**src/rtl/proc_pkg.sv**
```systemverilog
// Shared types and constants for the instruction-fetch front end.
// Optional build macro: IFETCH_PERF_EN (adds fetch/flush performance counters).
package proc_pkg;

  localparam int          INSTR_W = 32;
  localparam logic [31:0] PC_INC  = 32'd4;

  typedef enum logic {RUN, DRAIN} fetch_state_t;

  typedef struct packed {
    logic [INSTR_W-1:0] instr;
    logic [31:0]        pc;
  } fetch_entry_t;

  // Branch offset is in words, relative to the instruction after the branch.
  function automatic logic [31:0] branch_target(input logic [31:0] pc,
                                                input logic [15:0] imm);
    return pc + PC_INC + {{14{imm[15]}}, imm, 2'b00};
  endfunction

  function automatic logic [31:0] sat_add(input logic [31:0] a,
                                          input logic [31:0] b);
    logic [32:0] s;
    s = {1'b0, a} + {1'b0, b};
    return s[32] ? 32'hFFFF_FFFF : s[31:0];
  endfunction

endpackage

```
**src/rtl/ifetch_fifo.sv**
```systemverilog
// Instruction buffer: synchronous FIFO of fetch entries with flush.
// Head is read combinationally from registered storage; flush wins over push/pop.
module ifetch_fifo
  import proc_pkg::*;
#(
  parameter int DEPTH = 2
) (
  input  logic                       clk,
  input  logic                       reset,
  input  logic                       push,
  input  fetch_entry_t               push_data,
  input  logic                       pop,
  input  logic                       flush,
  output logic                       full,
  output logic                       empty,
  output logic [$clog2(DEPTH+1)-1:0] count,
  output fetch_entry_t               head
);

  localparam int AW = $clog2(DEPTH);
  localparam int CW = $clog2(DEPTH + 1);

  fetch_entry_t   mem_q [DEPTH];
  logic [AW-1:0]  wr_ptr_q, wr_ptr_d;
  logic [AW-1:0]  rd_ptr_q, rd_ptr_d;
  logic [CW-1:0]  count_q,  count_d;
  logic           do_push, do_pop;

  assign full    = (count_q == CW'(DEPTH));
  assign empty   = (count_q == '0);
  assign count   = count_q;
  assign head    = mem_q[rd_ptr_q];

  // Simultaneous push and pop is allowed when full: the slot being read frees up.
  assign do_push = push && !flush && (!full || pop);
  assign do_pop  = pop && !empty && !flush;

  always_comb begin
    wr_ptr_d = wr_ptr_q;
    rd_ptr_d = rd_ptr_q;
    count_d  = count_q;
    if (flush) begin
      wr_ptr_d = '0;
      rd_ptr_d = '0;
      count_d  = '0;
    end else begin
      if (do_push) wr_ptr_d = wr_ptr_q + AW'(1);
      if (do_pop)  rd_ptr_d = rd_ptr_q + AW'(1);
      case ({do_push, do_pop})
        2'b10:   count_d = count_q + CW'(1);
        2'b01:   count_d = count_q - CW'(1);
        default: count_d = count_q;
      endcase
    end
  end

  always_ff @(posedge clk or posedge reset) begin
    if (reset) begin
      wr_ptr_q <= '0;
      rd_ptr_q <= '0;
      count_q  <= '0;
    end else begin
      wr_ptr_q <= wr_ptr_d;
      rd_ptr_q <= rd_ptr_d;
      count_q  <= count_d;
    end
  end

  always_ff @(posedge clk) begin
    if (do_push) mem_q[wr_ptr_q] <= push_data;
  end

endmodule

```
**src/rtl/instr_fetch.sv**
```systemverilog
// Instruction-fetch front end: PC, credit-limited imem requests, response buffer, branch redirect.
// Optional build macro: IFETCH_PERF_EN adds perf_fetched / perf_flushed counters.
module instr_fetch
  import proc_pkg::*;
#(
  parameter logic [31:0] RESET_PC   = 32'h0000_0000,
  parameter int          FIFO_DEPTH = 2
) (
  input  logic               clk,
  input  logic               reset,
  output logic               imem_req_valid,
  input  logic               imem_req_ready,
  output logic [31:0]        imem_req_addr,
  input  logic               imem_rsp_valid,
  input  logic [INSTR_W-1:0] imem_rsp_data,
  output logic               instr_valid,
  input  logic               instr_ready,
  output logic [INSTR_W-1:0] instr,
  output logic [31:0]        instr_pc,
  input  logic               redirect,
  input  logic [15:0]        redirect_imm
`ifdef IFETCH_PERF_EN
  ,
  output logic [31:0]        perf_fetched,
  output logic [31:0]        perf_flushed
`endif
);

  localparam int CW = $clog2(FIFO_DEPTH + 1);
  localparam int SW = CW + 2;

  fetch_state_t  state_q, state_d;
  logic          en_q;
  logic [31:0]   fetch_pc_q, fetch_pc_d;
  logic [31:0]   target_q, target_d;
  logic          pend_q, pend_d;
  logic [31:0]   rsp_pc_q, rsp_pc_d;
  logic [CW-1:0] outstanding_q, outstanding_d;
  logic [CW-1:0] discard_q, discard_d;

  logic          fifo_push, fifo_pop, fifo_flush, fifo_full, fifo_empty;
  logic [CW-1:0] fifo_count;
  fetch_entry_t  fifo_head, push_entry;

  logic [SW-1:0] credit_sum;
  logic          req_fire, consume, redirect_fire;
  logic          rsp_from_out, rsp_in_drain, rsp_push, rsp_drop, accept_wrong;
  logic [31:0]   target;
  logic [CW-1:0] out_base, disc_base;

  ifetch_fifo #(.DEPTH(FIFO_DEPTH)) u_fifo (
    .clk       (clk),
    .reset     (reset),
    .push      (fifo_push),
    .push_data (push_entry),
    .pop       (fifo_pop),
    .flush     (fifo_flush),
    .full      (fifo_full),
    .empty     (fifo_empty),
    .count     (fifo_count),
    .head      (fifo_head)
  );

  // Buffered, in-flight and to-be-dropped words all hold a slot; this sum can
  // only grow on an accepted request, so a raised valid never drops unaccepted.
  assign credit_sum     = SW'(fifo_count) + SW'(outstanding_q) + SW'(discard_q);
  assign imem_req_valid = en_q && (credit_sum < SW'(FIFO_DEPTH));
  assign imem_req_addr  = fetch_pc_q;
  assign req_fire       = imem_req_valid && imem_req_ready;

  assign instr_valid    = !fifo_empty;
  assign instr          = instr_valid ? fifo_head.instr : '0;
  assign instr_pc       = instr_valid ? fifo_head.pc    : '0;
  assign consume        = instr_valid && instr_ready;
  assign redirect_fire  = consume && redirect;
  assign target         = branch_target(fifo_head.pc, redirect_imm);

  assign rsp_in_drain   = imem_rsp_valid && (state_q == DRAIN);
  assign rsp_from_out   = imem_rsp_valid && (state_q == RUN);
  assign rsp_push       = rsp_from_out && !redirect_fire;
  assign rsp_drop       = imem_rsp_valid && !rsp_push;
  assign accept_wrong   = req_fire && (pend_q || redirect_fire);

  assign push_entry     = '{instr: imem_rsp_data, pc: rsp_pc_q};
  assign fifo_push      = rsp_push && (!fifo_full || fifo_pop);
  assign fifo_pop       = consume;
  assign fifo_flush     = redirect_fire;

  assign disc_base      = discard_q - CW'(rsp_in_drain);
  assign out_base       = outstanding_q - CW'(rsp_from_out);

  always_comb begin
    state_d       = state_q;
    fetch_pc_d    = fetch_pc_q;
    target_d      = target_q;
    pend_d        = pend_q;
    rsp_pc_d      = rsp_pc_q;
    outstanding_d = outstanding_q;
    discard_d     = discard_q;

    // A request stalled across a redirect keeps its old address; the target
    // is parked until that stale request is accepted.
    if (pend_q) begin
      if (req_fire) begin
        fetch_pc_d = target_q;
        pend_d     = 1'b0;
      end
    end else if (redirect_fire) begin
      if (imem_req_valid && !imem_req_ready) begin
        pend_d   = 1'b1;
        target_d = target;
      end else begin
        fetch_pc_d = target;
      end
    end else if (req_fire) begin
      fetch_pc_d = fetch_pc_q + PC_INC;
    end

    if (redirect_fire) begin
      discard_d     = disc_base + out_base + CW'(req_fire);
      outstanding_d = '0;
      rsp_pc_d      = target;
    end else begin
      discard_d     = disc_base + CW'(accept_wrong);
      outstanding_d = out_base + CW'(req_fire && !accept_wrong);
      if (rsp_push) rsp_pc_d = rsp_pc_q + PC_INC;
    end

    case (state_q)
      RUN:     if (discard_d != '0) state_d = DRAIN;
      DRAIN:   if (discard_d == '0) state_d = RUN;
      default: state_d = RUN;
    endcase
  end

  always_ff @(posedge clk or posedge reset) begin
    if (reset) begin
      state_q       <= RUN;
      en_q          <= 1'b0;
      fetch_pc_q    <= RESET_PC;
      target_q      <= '0;
      pend_q        <= 1'b0;
      rsp_pc_q      <= RESET_PC;
      outstanding_q <= '0;
      discard_q     <= '0;
    end else begin
      state_q       <= state_d;
      en_q          <= 1'b1;
      fetch_pc_q    <= fetch_pc_d;
      target_q      <= target_d;
      pend_q        <= pend_d;
      rsp_pc_q      <= rsp_pc_d;
      outstanding_q <= outstanding_d;
      discard_q     <= discard_d;
    end
  end

`ifdef IFETCH_PERF_EN
  logic [31:0] perf_fetched_q, perf_flushed_q;
  logic [31:0] flush_inc;

  // The consumed branch itself is not a flushed entry.
  assign flush_inc = 32'(rsp_drop) +
                     (redirect_fire ? (32'(fifo_count) - 32'd1) : 32'd0);

  always_ff @(posedge clk or posedge reset) begin
    if (reset) begin
      perf_fetched_q <= '0;
      perf_flushed_q <= '0;
    end else begin
      perf_fetched_q <= sat_add(perf_fetched_q, 32'(fifo_push));
      perf_flushed_q <= sat_add(perf_flushed_q, flush_inc);
    end
  end

  assign perf_fetched = perf_fetched_q;
  assign perf_flushed = perf_flushed_q;
`endif

endmodule

```
**config.mk**
```make
export PLATFORM = asap7
export DESIGN_NAME = instr_fetch
export DESIGN_NICKNAME = d
export VERILOG_FILES = /design/src/rtl/proc_pkg.sv /design/src/rtl/ifetch_fifo.sv /design/src/rtl/instr_fetch.sv
export SDC_FILE = /design/constraint.sdc
export NUM_CORES = 1
export LEC_CHECK = 0
export ABC_CLOCK_PERIOD_IN_PS = 840
export BUFFER_PORTS_ARGS = -buffer_cell BUFx2_ASAP7_75t_R
export CORE_MARGIN = 1
export CORE_UTILIZATION = 25
export CORNER = TC
export CTS_CLUSTER_SIZE = 28
export DETAILED_ROUTE_END_ITERATION = 7
export HOLD_SLACK_MARGIN = 8.0
export PLACE_DENSITY = 0.42
export SLEW_MARGIN = 40
export SYNTH_ARGS = -nofsm -noshare
export SYNTH_HDL_FRONTEND = slang
export SYNTH_SLANG_ARGS = --single-unit
```
**constraint.sdc**
```tcl
# times in ps, capacitances in fF
create_clock -name clk -period 840 [get_ports clk]
set_input_delay 126 -clock clk [delete_from_list [all_inputs] [get_ports clk]]
set_output_delay 126 -clock clk [all_outputs]
set_load 10 [all_outputs]
```
Yosys cells after proc, flatten, opt, wreduce, memory -nomap -nowiden
Memories as Yosys holds them, arrays and structs flattened.
Cells that the tools add are included.
- add/subtract/negate cells: 16
- $lt $le $gt $ge: 1
- equal/unequal tests: 5
- muxes and demuxes: 26
- bitwise logic cells: 2
- reduce and logical (&&, ||, !) cells: 32
- operators with widths (operator ; number):
    $mux 32 ; 9
    $add 32x3->32 const B ; 3
    $add 32x32->32 ; 1
    $logic_and 1x1->1 ; 15
    $mux 1 ; 12
    $reduce_bool 2->1 ; 5
    $add 2x1->2 ; 3
    $mux 2 ; 3
    $reduce_and 3->1 ; 2
    $logic_not 1->1 ; 5
    $add 3x2->4 ; 1
    $eq 2x2->1 const B ; 2
    $logic_not 2->1 ; 2
    $lt 4x2->1 const B ; 1
    $pmux 2 s2 ; 1
    $sub 2x1->2 ; 2
    $add 2x2->3 ; 1
    $ne 3x3->1 const B ; 1
    $reduce_bool 3->1 ; 1
    $add 1x1->1 const B ; 2
    $add 2x1->2 const B ; 1
    $add 2x2->2 ; 1
    $eq 2x1->1 const B ; 1
    $logic_or 1x1->1 ; 2
    4 further kinds ; 5
- register bits after elaboration: 107
- RAM bits: 128
- output and inout port bits: 98
- logic and storage cells: 94
- memories: 1
- memories (memory ; depth ; width ; read ports ; clocked after memory_dff ; write ports ; RTL line ; source):
    u_fifo.mem_q ; 2 ; 64 ; 1 ; 0 ; 1 ; ifetch_fifo.sv:23 ; fetch_entry_t mem_q [DEPTH];

Depth between registers and ports, before layout
Gate-level depths: netlist of run 1.
- word-level depth: 12
- mapped depth: 15
- mapped depth without buffers: 13

Modules after synthesis
From an unflattened synthesis of run 1, not the netlist that was laid out.
- cell total of the unflattened synthesis: 1783
- area total of the unflattened synthesis: 233.120 µm²
- modules (own cells, without submodules) (module ; times used ; cells each ; area each (µm²)):
    instr_fetch ; 1 ; 1116 ; 139.501
    ifetch_fifo ; 1 ; 667 ; 93.618

Worst setup path after synthesis of run 1
Ideal clock, no wire load.
- kind: reg2reg
- from: register u_fifo.rd_ptr_q
- to: register fetch_pc_q[23] (netlist: imem_req_addr[23])
- library setup time: 19.0 ps
- arrival time: 559.1 ps
- setup slack: 261.9 ps
- cell stages (with the launch flop): 16
- path buffers: 2
- path through: DFFASRHQNx1 -> BUFx3 -> INVx1 -> BUFx3 -> AO21x1 -> NOR2x1 -> FAx1 -> INVx1 -> AND2x2 -> AOI22x1 -> AO221x1 -> OA211x2 -> OA211x2 -> XNOR2x2 -> NOR2x1 -> OA31x2
- word-level cells in the longest chain between the ends: 6
- RTL lines (what ; RTL line ; source):
    start: declaration ; ifetch_fifo.sv:25 ; logic [AW-1:0] rd_ptr_q, rd_ptr_d;
    start signal: assignment ; ifetch_fifo.sv:64 ; rd_ptr_q <= rd_ptr_d;
    $mem_v2 2x64 ; -- ;
    $add 32x3->32 ; proc_pkg.sv:18 ; return pc + PC_INC + {{14{imm[15]}}, imm, 2'b00};
    $add 32x32->32 ; proc_pkg.sv:18 ;
    $mux 32 ; instr_fetch.sv:109 ; if (imem_req_valid && !imem_req_ready) begin
    $mux 32 ; instr_fetch.sv:108 ; end else if (redirect_fire) begin
    $mux 32 ; instr_fetch.sv:103 ; if (pend_q) begin
    end signal: assignment ; instr_fetch.sv:149 ; fetch_pc_q <= fetch_pc_d;
    end: declaration ; instr_fetch.sv:34 ; logic [31:0] fetch_pc_q, fetch_pc_d;
No other way between the ends. The select of a mux whose other input is x is not followed.
A chain may end at the register's enable or synchronous reset.

Final worst setup path of run 1
Ends and elaborated chain as after synthesis.

==> results of run 1 <==
## Yosys cell counts (all sizes together)
cell type,n
AND2,172
AND3,47
AND4,18
AND5,4
AO21,169
AO211,7
AO22,7
AO221,9
AO31,2
AO32,7
AO33,4
AOI21,84
AOI211,12
AOI22,5
BUF,116
DFFASRHQN,107
DFFHQN,128
FA,2
INV,133
MAJ,12
NAND2,145
NAND3,4
NOR2,78
NOR3,5
OA21,88
OA211,71
OA22,4
OA221,1
OA222,2
OA31,4
OA33,2
OAI21,37
OAI22,4
OR2,31
OR3,70
OR4,31
OR5,8
TIEHI,1
XNOR2,102
XOR2,22
## logic make-up after synthesis
kind of cell / synth area share (%)
buffers and inverters: 6.31
adder cells (fa/ha/maj): 0.873
flip-flops: 34.3
AO/OA/AOI/OAI: 25.4
AND/OR/NAND/NOR: 24.4
other: 0.0192
XOR/XNOR: 8.76
## cell type report
class,instances,area share (%)
Sequential cell,235,30.6
Tie cell,108,1.86
Timing Repair Buffer,184,6.36
Clock buffer,26,2.37
Multi-Input combinational cell,1270,53.0
Tap cell,278,3.19
Clock inverter,4,0.286
Inverter,133,2.30
## through the flow
stage / hold WS, ps / instances / power (W)
finish: 50.7 / 2238 / 0.00288
global route: 47.2 / 2238 / 0.00299
CTS: 47.5 / 2231 / 0.00290
detailed placement: 57.8 / 2201 / 0.00261
global placement: 57.4 / 2193 / 0.00261
floorplan: 55.0 / 1862 / 0.00232
## flip-flops by register name, summed over array words and instances, names as in the netlist
signal,flops
rsp_pc_q,32
pend_q,1
outstanding_q,2
en_q,1
u_fifo.mem_q,128
state_q,1
u_fifo.wr_ptr_q,1
u_fifo.count,2
target_q,32
u_fifo.rd_ptr_q,1
imem_req_addr,32
discard_q,2
## power groups by stage
stage	Combinational, W	Clock (W)	Sequential, W
final	0.00188	0.000285	0.000719
after global placement	0.00188	0	0.000730
after detailed placement	0.00188	0	0.000730
after CTS	0.00189	0.000291	0.000721
after global routing	0.00196	0.000301	0.000730
after floorplan	0.00162	0	0.000694
## routing by layer
metal  vias to the layer above  share of wire (%)  wire length (um)  global-route usage, %
M7                           -                  0                 0                      0
M6                           0                  0                 0                      0
M5                           2                2.1               136                   1.08
M4                          91                6.1               401                   1.72
M3                         693                 49              3200                   15.4
M2                        9675                 43              2790                   17.8
M1                        6263                  -                 -                      -
## worst min path at each step
stage                     start                end  depth (start not counted)
2_1_floorplan  imem_req_addr[0]   imem_req_addr[0]                          1
4_1_cts                   reset  imem_req_addr[22]                          2
5_1_grt                   reset       target_q[30]                          2
3_5_place_dp        target_q[0]        target_q[0]                          1
3_3_place_gp        target_q[0]        target_q[0]                          1
6_report                  reset  imem_req_addr[22]                          2
==> Implementation_results.wiki, run 1 <==
{| class="wikitable"
! Metric !! Value
|-
| Run status || finished, final reports clean
|-
| Count of input and output buffers || 151
|-
| Register bit count reported by yosys || 235
|-
| Post-synthesis sequential area ratio || 34.3%
|-
| Count of pins over their slew limit || 0
|-
| HPWL after DPL || 4820 um
|-
| Global router's overall resource usage || 7.41%
|-
| Sink count of the clock tree || 235
|-
| CP Cell Sequence || BUFx3 -> AND2x2 -> AO21x1 -> INVx1 -> FAx1 -> INVx1 -> AND2x2 -> AOI22x1 -> AO221x1 -> OA211x2 -> OA211x2 -> XNOR2x2 -> NOR2x1 -> OA31x2
|-
| Switching power of the nets || 0.00135 W
|-
| Crit-path max cell delay || 120 ps
|-
| Share of power burned in combinational logic || 65.1%
|-
| Start-to-end type of the worst setup path || reg -> reg
|-
| Pin count of the biggest net entering global routing || 90
|-
| Total negative setup slack || 0 ps
|-
| CP top delay family || compound AO/OA/AOI/OAI gates
|-
| Post-layout minimum cycle time || 696 ps
|-
| Final worst clock skew || 10.7 ps
|-
| Number of clock buffers inserted by TritonCTS || 17
|-
| Vias after detailed routing || 16700
|-
| Post-synthesis instance area || 227 sq um
|-
| CTS H-Tree Depth || 1
|-
| Worst Slack Setup Final || 144 ps
|-
| Worst r2r path cells || 14
|-
| Die span in y || 32.1 um
|-
| Cell types occupying the most area after synthesis || DFFASRHQNx1 18%, DFFHQNx1 16%, XNOR2x2 7.1%
|-
| Part of the total power dissipated in sequential elements || 25.0%
|-
| First-pass GRT wire length || 9490 um
|-
| Cell leakage power || 202 nW
|-
| Buffers plus inverters on the worst setup path || 3
|-
| Critical path depth in cells || 14
|-
| Total inserted antenna cells || 0
|-
| Number of distinct standard cells referenced by the synthesized netlist || 46
|-
| Core box area || 901 sq um
|-
| Clock tree from TritonCTS || built
|-
| WL final || 6530 um
|-
| Clock tree buffer depth || 3
|-
| Total power divided by cell area || 11300 nW/um^2
|-
| Via count of the first global-routing pass || 15200
|-
| Sequential standard cell area || 77.9 sq um
|-
| Worst Path Max Fanout || 18
|-
| Buffer cell driving the clock tree root || BUFx8
|-
| Reg2Reg Setup Slack || 144 ps
|-
| Max-Slew Margin vs Limit || 43.6%
|-
| Number of DRC violations after detailed-routing iteration 0 || 388
|-
| Post-synth top area share || 17.8%
|-
| Layout Cell Area excl Fill || 255 sq um
|-
| Cell Rows || 111
|-
| Initial Util || 25.2%
|-
| Kind of capture point of the worst setup path || flip-flop
|-
| Drt via density || 7.47
|-
| Maximum VDD drop || 2.19 mV
|-
| Layout overhead on the synthesized area || 12.0%
|-
| Antenna-violating nets left || 0
|-
| Cell-internal power || 0.00153 W
|-
| Multi-input gate area in the final layout || 135 sq um
|-
| Filler Cell Count || 4218
|-
| Critical Path Sink || imem_req_addr[23]
|-
| Setup repair after global routing missed its margin || false
|-
| Detailed-router iteration count before antenna repair || 4
|-
| Post-route DRC || 0
|-
| Power share of the clock group || 9.9%
|-
| Max_cap viols || 0
|-
| Core Util, Final || 28.2%
|-
| Crit path max-delay cell type || FAx1
|-
| Cell area after placement || 246 sq um
|-
| Number of nets in the layout || 2005
|-
| Max Freq || 1440 MHz
|-
| Synthesized area per cell || 0.129 sq um
|-
| Fraction of layout instances using a drive strength above 1 || 38.0%
|-
| Buffers inserted during post-CTS setup optimization || 0
|-
| CP arrival || 762 ps
|-
| Area of the die || 1030 sq um
|-
| Transition time of the tightest slew-check pin || 180 ps
|-
| Number of setup violations in the final report || 0
|-
| Hold Violations, Final || 0
|-
| GRT Residual Overflow || 0
|-
| Number of hold-repair buffers added at the cts stage || 0
|-
| Worst-path clk slew || 17 ps
|-
| CP startpoint kind || flip-flop
|-
| Number of gates given a new drive strength after cts || 0
|-
| Startpoint of the worst-slack reg-to-reg timing path || u_fifo.rd_ptr_q
|-
| Leading cell type in the layout, fill and taps excluded || AND2x2
|-
| Launch point of the critical path || u_fifo.rd_ptr_q
|-
| Placement Setup Slack || 156 ps
|-
| Clock latency of the later-clocked register in the worst-skew pair || 90 ps
|-
| Top-level port count || 152
|-
| Die Width || 32.1 um
|-
| End of the worst register-to-register path || imem_req_addr[23]
|-
| Switching fraction of total power || 47.0%
|-
| Most frequent cells in the layout || 172 x AND2x2, 169 x AO21x1, 156 x BUFx2
|-
| Ratio of final minimum period to clock period || 82.9%
|-
| Number of warnings printed during yosys synthesis || 1
|-
| Worst endpoint required time || 906 ps
|-
| Global placer's final weighted congestion || 0.559
|-
| Avg WL per Cell || 2.92 um
|-
| Cell type with the largest total area after synthesis || DFFASRHQNx1
|-
| Kind of path behind the tightest hold check || in -> async
|-
| Gate count after technology mapping || 1755
|}
(Power assumes the default switching activity.)
==> run 2: changes to the inputs <==
- ABC_CLOCK_PERIOD_IN_PS: 840 -> 590
- PLACE_DENSITY: 0.42 -> 0.44
- clock period: 840 -> 590 ps (I/O delays scaled with it)
==> run 2 against run 1 <==
Power up 41%. Largest cell class unchanged. Global-route usage is 0.11 points lower. Sequential share of layout area grew 0.16 points. Largest power group unchanged. Flip-flop and latch count unchanged. Worst setup slack worse by 110 ps.
==> Implementation_results.wiki, run 2 (synthesis results as in run 1) <==
{| class="wikitable"
! Metric !! Value
|-
| Via count of the first global-routing pass || 15200
|-
| Biggest register || u_fifo.mem_q
|-
| Transition time of the tightest slew-check pin || 173 ps
|-
| Kind of capture point of the worst setup path || flip-flop
|-
| Number of nets in the layout || 2013
|-
| Routed length on M2 || 2680 um
|-
| Most frequent cells in the layout || 172 x AND2x2, 169 x AO21x1, 157 x BUFx2
|-
| Drt via density || 7.42
|-
| Leading cell type in the layout, fill and taps excluded || AND2x2
|-
| Number of hold-repair buffers added at the cts stage || 0
|-
| Number of setup violations in the final report || 0
|-
| Clock tree from TritonCTS || built
|-
| Placement Setup Slack || 37.3 ps
|-
| Post-layout minimum cycle time || 552 ps
|-
| Ratio of final minimum period to clock period || 93.6%
|-
| Clock latency of the later-clocked register in the worst-skew pair || 85 ps
|-
| CTS H-Tree Depth || 1
|-
| Layout overhead on the synthesized area || 11.4%
|-
| Final worst clock skew || 7.91 ps
|-
| Maximum VDD drop || 3.25 mV
|-
| Max Freq || 1810 MHz
|-
| Vias after detailed routing || 16600
|-
| Run status || finished, final reports clean
|-
| Total inserted antenna cells || 0
|-
| CP startpoint kind || flip-flop
|-
| Start-to-end type of the worst setup path || reg -> reg
|-
| Routed length on M3 || 3210 um
|-
| Number of DRC violations after detailed-routing iteration 0 || 435
|-
| Core box area || 901 sq um
|-
| Avg WL per Cell || 2.87 um
|-
| Crit path max-delay cell type || DFFASRHQNx1
|-
| Clock tree buffer depth || 3
|-
| CP top delay family || simple AND/OR/NAND/NOR gates
|-
| Post-route DRC || 0
|-
| Global placer's final weighted congestion || 0.548
|-
| Flip-flop count of the largest register, all copies and words added || 128
|-
| Cell Rows || 111
|-
| Crit-path max cell delay || 76 ps
|-
| Fraction of layout instances using a drive strength above 1 || 38.1%
|-
| Count of input and output buffers || 151
|-
| Max-Slew Margin vs Limit || 45.9%
|-
| Global router's overall resource usage || 7.30%
|-
| Pin count of the biggest net entering global routing || 84
|-
| Initial Util || 25.2%
|-
| Total power divided by cell area || 16100 nW/um^2
|-
| Cell leakage power || 198 nW
|-
| Buffers plus inverters on the worst setup path || 2
|-
| Number of gates given a new drive strength after cts || 0
|-
| CP arrival || 611 ps
|-
| Antenna-violating nets left || 0
|-
| Die span in y || 32.1 um
|-
| Worst Path Max Fanout || 6
|-
| GRT Residual Overflow || 0
|-
| Kind of path behind the tightest hold check || in -> async
|-
| WL final || 6430 um
|-
| First-pass GRT wire length || 9400 um
|-
| Sink count of the clock tree || 235
|-
| HPWL after DPL || 4850 um
|-
| Total negative setup slack || 0 ps
|-
| Max_cap viols || 0
|-
| CP Cell Sequence || INVx1 -> AO21x1 -> NOR2x1 -> FAx1 -> BUFx3 -> OR3x1 -> OA33x2 -> NOR3x1 -> AOI211x1 -> OR3x1 -> AND5x1 -> OAI22x1
|-
| Hold Violations, Final || 0
|-
| Worst-path clk slew || 17 ps
|-
| Worst Hold Slack || 12.7 ps
|-
| Most Frequent Cell on Critical Path || OR3x1
|-
| Number of clock buffers inserted by TritonCTS || 15
|-
| Count of pins over their slew limit || 0
|-
| M4 routed wirelength || 420 um
|-
| Worst Slack Setup Final || 38.0 ps
|-
| Buffer cell driving the clock tree root || BUFx8
|-
| Buffers inserted during post-CTS setup optimization || 0
|-
| Die Width || 32.1 um
|-
| Area of the die || 1030 sq um
|-
| Setup repair after global routing missed its margin || false
|-
| Top-level port count || 152
|-
| Detailed-router iteration count before antenna repair || 3
|-
| Worst endpoint required time || 649 ps
|}
[run 2: path summary, 6_finish.rpt]
path | cells past startpoint | startpoint | to | slack, ps
setup reg to reg | 12 | u_fifo.rd_ptr_q | imem_req_addr[28] | 38
hold reg to reg | 1 | target_q[0] | target_q[0] | 58
hold / removal | 2 | reset | imem_req_addr[26] | 13
max in group asynchronous | 5 | reset | rsp_pc_q[25] | 416
setup / recovery | 12 | u_fifo.rd_ptr_q | imem_req_addr[28] | 38
min in group clk | 2 | imem_rsp_data[8] | u_fifo.mem_q[0][40] | 23
[run 2: per-stage QoR]
| stage | total power, W | utilization [%] | cell area (sq um) | std cells |
|---|---|---|---|---|
| after global placement | 0.00374 | 27.3 | 246 | 2212 |
| after floorplan | 0.00330 | - | 232 | 1862 |
| after CTS | 0.00410 | 28.0 | 253 | 2241 |
| final | 0.00407 | 28.1 | 253 | 2243 |
| after global routing | 0.00423 | 28.1 | 253 | 2243 |
| after detailed placement | 0.00375 | 27.4 | 247 | 2216 |
[run 2: layout make-up]
class,count,area [sq um]
Clock buffer,25,5.37
Timing Repair Buffer,194,16.3
Tap cell,278,8.11
Fill cell,4205,648
Tie cell,108,4.72
Inverter,133,5.86
Multi-Input combinational cell,1270,135
Sequential cell,235,77.9
[run 2: power by group]
group	internal (W)	switching [W]
registers	0.000825	0.000191
clock network	0.000183	0.000170
logic	0.00115	0.00155
total	0.00216	0.00191
[run 2: layer usage]
metal / track usage (%) / share of wire [%] / up-vias
M7: 0 / 0 / -
M6: 0 / 0 / 0
M5: 0.948 / 1.9 / 0
M4: 1.83 / 6.5 / 88
M3: 15.4 / 50 / 651
M2: 17.2 / 42 / 9625
M1: - / - / 6276
==> run 3: changes to the inputs <==
- CORE_UTILIZATION: 25 -> 40
- PLACE_DENSITY: 0.44 -> 0.61
==> run 3 against run 2 <==
Hold slack improved by 5.0 ps. Final cell count fell by 5.3%. Largest power group unchanged. Combinational power fell by 2%. Flip-flop and latch count did not move. Critical endpoint unchanged. Highest routed layer unchanged. Non-clock buffer count fell by 15. Clock skew rose by 2.2 ps. Sequential share of layout area rose by 0.50 points. Die area fell by 35%. Worst setup slack got worse by 10 ps. Largest cell class unchanged.
==> Implementation_results.wiki, run 3 (synthesis results as in run 1) <==
{| class="wikitable"
! Metric !! Value
|-
| Transition time of the tightest slew-check pin || 172 ps
|-
| Fraction of layout instances using a drive strength above 1 || 37.7%
|-
| Via count of the first global-routing pass || 15000
|-
| Run status || finished, final reports clean
|-
| Kind of capture point of the worst setup path || flip-flop
|-
| Setup repair after global routing missed its margin || false
|-
| Most frequent cells in the layout || 172 x AND2x2, 169 x AO21x1, 151 x BUFx2
|-
| HPWL after DPL || 4090 um
|-
| GRT Residual Overflow || 0
|-
| Buffers inserted during post-CTS setup optimization || 0
|-
| Die span in y || 25.8 um
|-
| Worst-path clk slew || 18 ps
|-
| Detailed-router iteration count before antenna repair || 4
|-
| Sink count of the clock tree || 235
|-
| Pin count of the biggest net entering global routing || 94
|-
| Total inserted antenna cells || 0
|-
| Buffer cell driving the clock tree root || BUFx8
|-
| Global placer's final weighted congestion || 0.562
|-
| Worst r2r path cells || 11
|-
| Cell leakage power || 196 nW
|-
| First-pass GRT wire length || 8320 um
|-
| Count of input and output buffers || 151
|-
| Avg WL per Cell || 2.58 um
|-
| Start-to-end type of the worst setup path || reg -> reg
|-
| Total power divided by cell area || 16200 nW/um^2
|-
| Final worst clock skew || 10.1 ps
|-
| Area of the die || 667 sq um
|-
| Initial Util || 40.7%
|-
| Post-layout total power || 0.00403 W
|-
| Maximum VDD drop || 3.54 mV
|-
| Power share of the clock group || 9.4%
|-
| Routed length on M2 || 2010 um
|-
| Clock tree buffer depth || 3
|-
| Part of the total power dissipated in sequential elements || 25.3%
|-
| CP arrival || 622 ps
|-
| Cell-internal power || 0.00215 W
|-
| Share of power burned in combinational logic || 65.3%
|-
| Core box area || 558 sq um
|-
| Max_cap viols || 0
|-
| Number of DRC violations after detailed-routing iteration 0 || 406
|-
| Vias after detailed routing || 16300
|-
| Biggest register || u_fifo.mem_q
|-
| M4 routed wirelength || 453 um
|-
| Die Width || 25.8 um
|-
| Max-Slew Margin vs Limit || 46.4%
|-
| End of the worst register-to-register path || imem_req_addr[28]
|-
| Cell Rows || 87
|-
| Number of gates given a new drive strength after cts || 0
|-
| Number of clock buffers inserted by TritonCTS || 15
|-
| Clock tree from TritonCTS || built
|-
| Routed length on M3 || 2900 um
|-
| Layout overhead on the synthesized area || 9.64%
|-
| Post-layout minimum cycle time || 562 ps
|-
| Global router's overall resource usage || 9.65%
|-
| Worst Path Max Fanout || 51
|-
| Count of pins over their slew limit || 0
|-
| Max Freq || 1780 MHz
|-
| Total negative setup slack || 0 ps
|-
| Kind of path behind the tightest hold check || in -> async
|-
| Hold Violations, Final || 0
|-
| Switching fraction of total power || 46.7%
|-
| Number of setup violations in the final report || 0
|-
| Drt via density || 7.67
|-
| Top-level port count || 152
|-
| Leading cell type in the layout, fill and taps excluded || AND2x2
|-
| Ratio of final minimum period to clock period || 95.2%
|-
| Number of hold-repair buffers added at the cts stage || 0
|-
| Antenna-violating nets left || 0
|-
| Reg2Reg Setup Slack || 28 ps
|-
| CP startpoint kind || flip-flop
|-
| Post-route DRC || 0
|-
| Clock latency of the later-clocked register in the worst-skew pair || 88 ps
|-
| CTS H-Tree Depth || 1
|-
| Number of nets in the layout || 1998
|-
| Flip-flop count of the largest register, all copies and words added || 128
|-
| Worst endpoint required time || 650 ps
|-
| Switching power of the nets || 0.00188 W
|-
| Startpoint of the worst-slack reg-to-reg timing path || u_fifo.rd_ptr_q
|-
| WL final || 5480 um
|}
[run 3: cell count changes in the layout (fill, tap and decap cells not counted), moves of 2 or more]
cell     before  now
BUFx16f      16   13
INVx3         0    2
BUFx3        31   18
BUFx4f        3    1
BUFx2       157  151
INVx4         1    3
[run 3: critical path, cell delays in order, from the launching register on]
cell	delay [ps]
DFFASRHQNx1	75
BUFx6f	39
NAND2x1	40
OAI21x1	29
XNOR2x2	40
XNOR2x2	38
OR4x1	49
AOI211x1	34
AOI211x1	66
OR3x1	55
AND5x1	30
OAI22x1	14
[run 3: area by class of cell]
type,instances,area [sq um]
fillers,2840,309
clock inverters,7,0.904
multi-input cells,1270,135
flip-flops and latches,235,77.9
tie cells,108,4.72
well taps,174,5.07
inverters,133,5.85
clock buffers,19,5.32
repair buffers,179,14.4
[run 3: how the worst max path moves through the flow]
| stage | from | end | cells after the start |
|---|---|---|---|
| after detailed placement | u_fifo.rd_ptr_q | imem_req_addr[28] | 11 |
| after global routing | u_fifo.rd_ptr_q | imem_req_addr[28] | 11 |
| final | u_fifo.rd_ptr_q | imem_req_addr[28] | 11 |
| after floorplan | u_fifo.rd_ptr_q | imem_req_addr[23] | 15 |
| after global placement | u_fifo.rd_ptr_q | imem_req_addr[28] | 11 |
| after CTS | u_fifo.rd_ptr_q | imem_req_addr[28] | 11 |
[run 3: per-layer routing]
metal | global-route usage (%) | vias up | share of wire [%]
M1 | - | 6247 | -
M2 | 21.0 | 9173 | 37
M3 | 21.5 | 778 | 53
M4 | 2.61 | 108 | 8.3
M5 | 1.36 | 0 | 2.1
M6 | 0 | 0 | 0
M7 | 0 | - | 0
[run 3: power by group through the flow]
stage | Clock (W) | Combinational (W) | Sequential, W
CTS | 0.000382 | 0.00265 | 0.00102
global route | 0.000396 | 0.00274 | 0.00104
floorplan | 0 | 0.00231 | 0.000988
finish | 0.000378 | 0.00264 | 0.00102
global placement | 0 | 0.00263 | 0.00104
detailed placement | 0 | 0.00264 | 0.00104
[run 3: metrics by stage]
step	utilization, %	cells	worst slack, ps	hold WS (ps)	instance area, sq um
2_1_floorplan	-	1862	11.9	55.0	232
4_1_cts	44.6	2125	46.6	16.1	249
3_3_place_gp	43.4	2095	53.6	56.8	242
5_1_grt	44.6	2125	17.6	16.8	249
6_report	44.6	2125	28.1	17.7	249
3_5_place_dp	43.5	2099	50.8	58.1	243
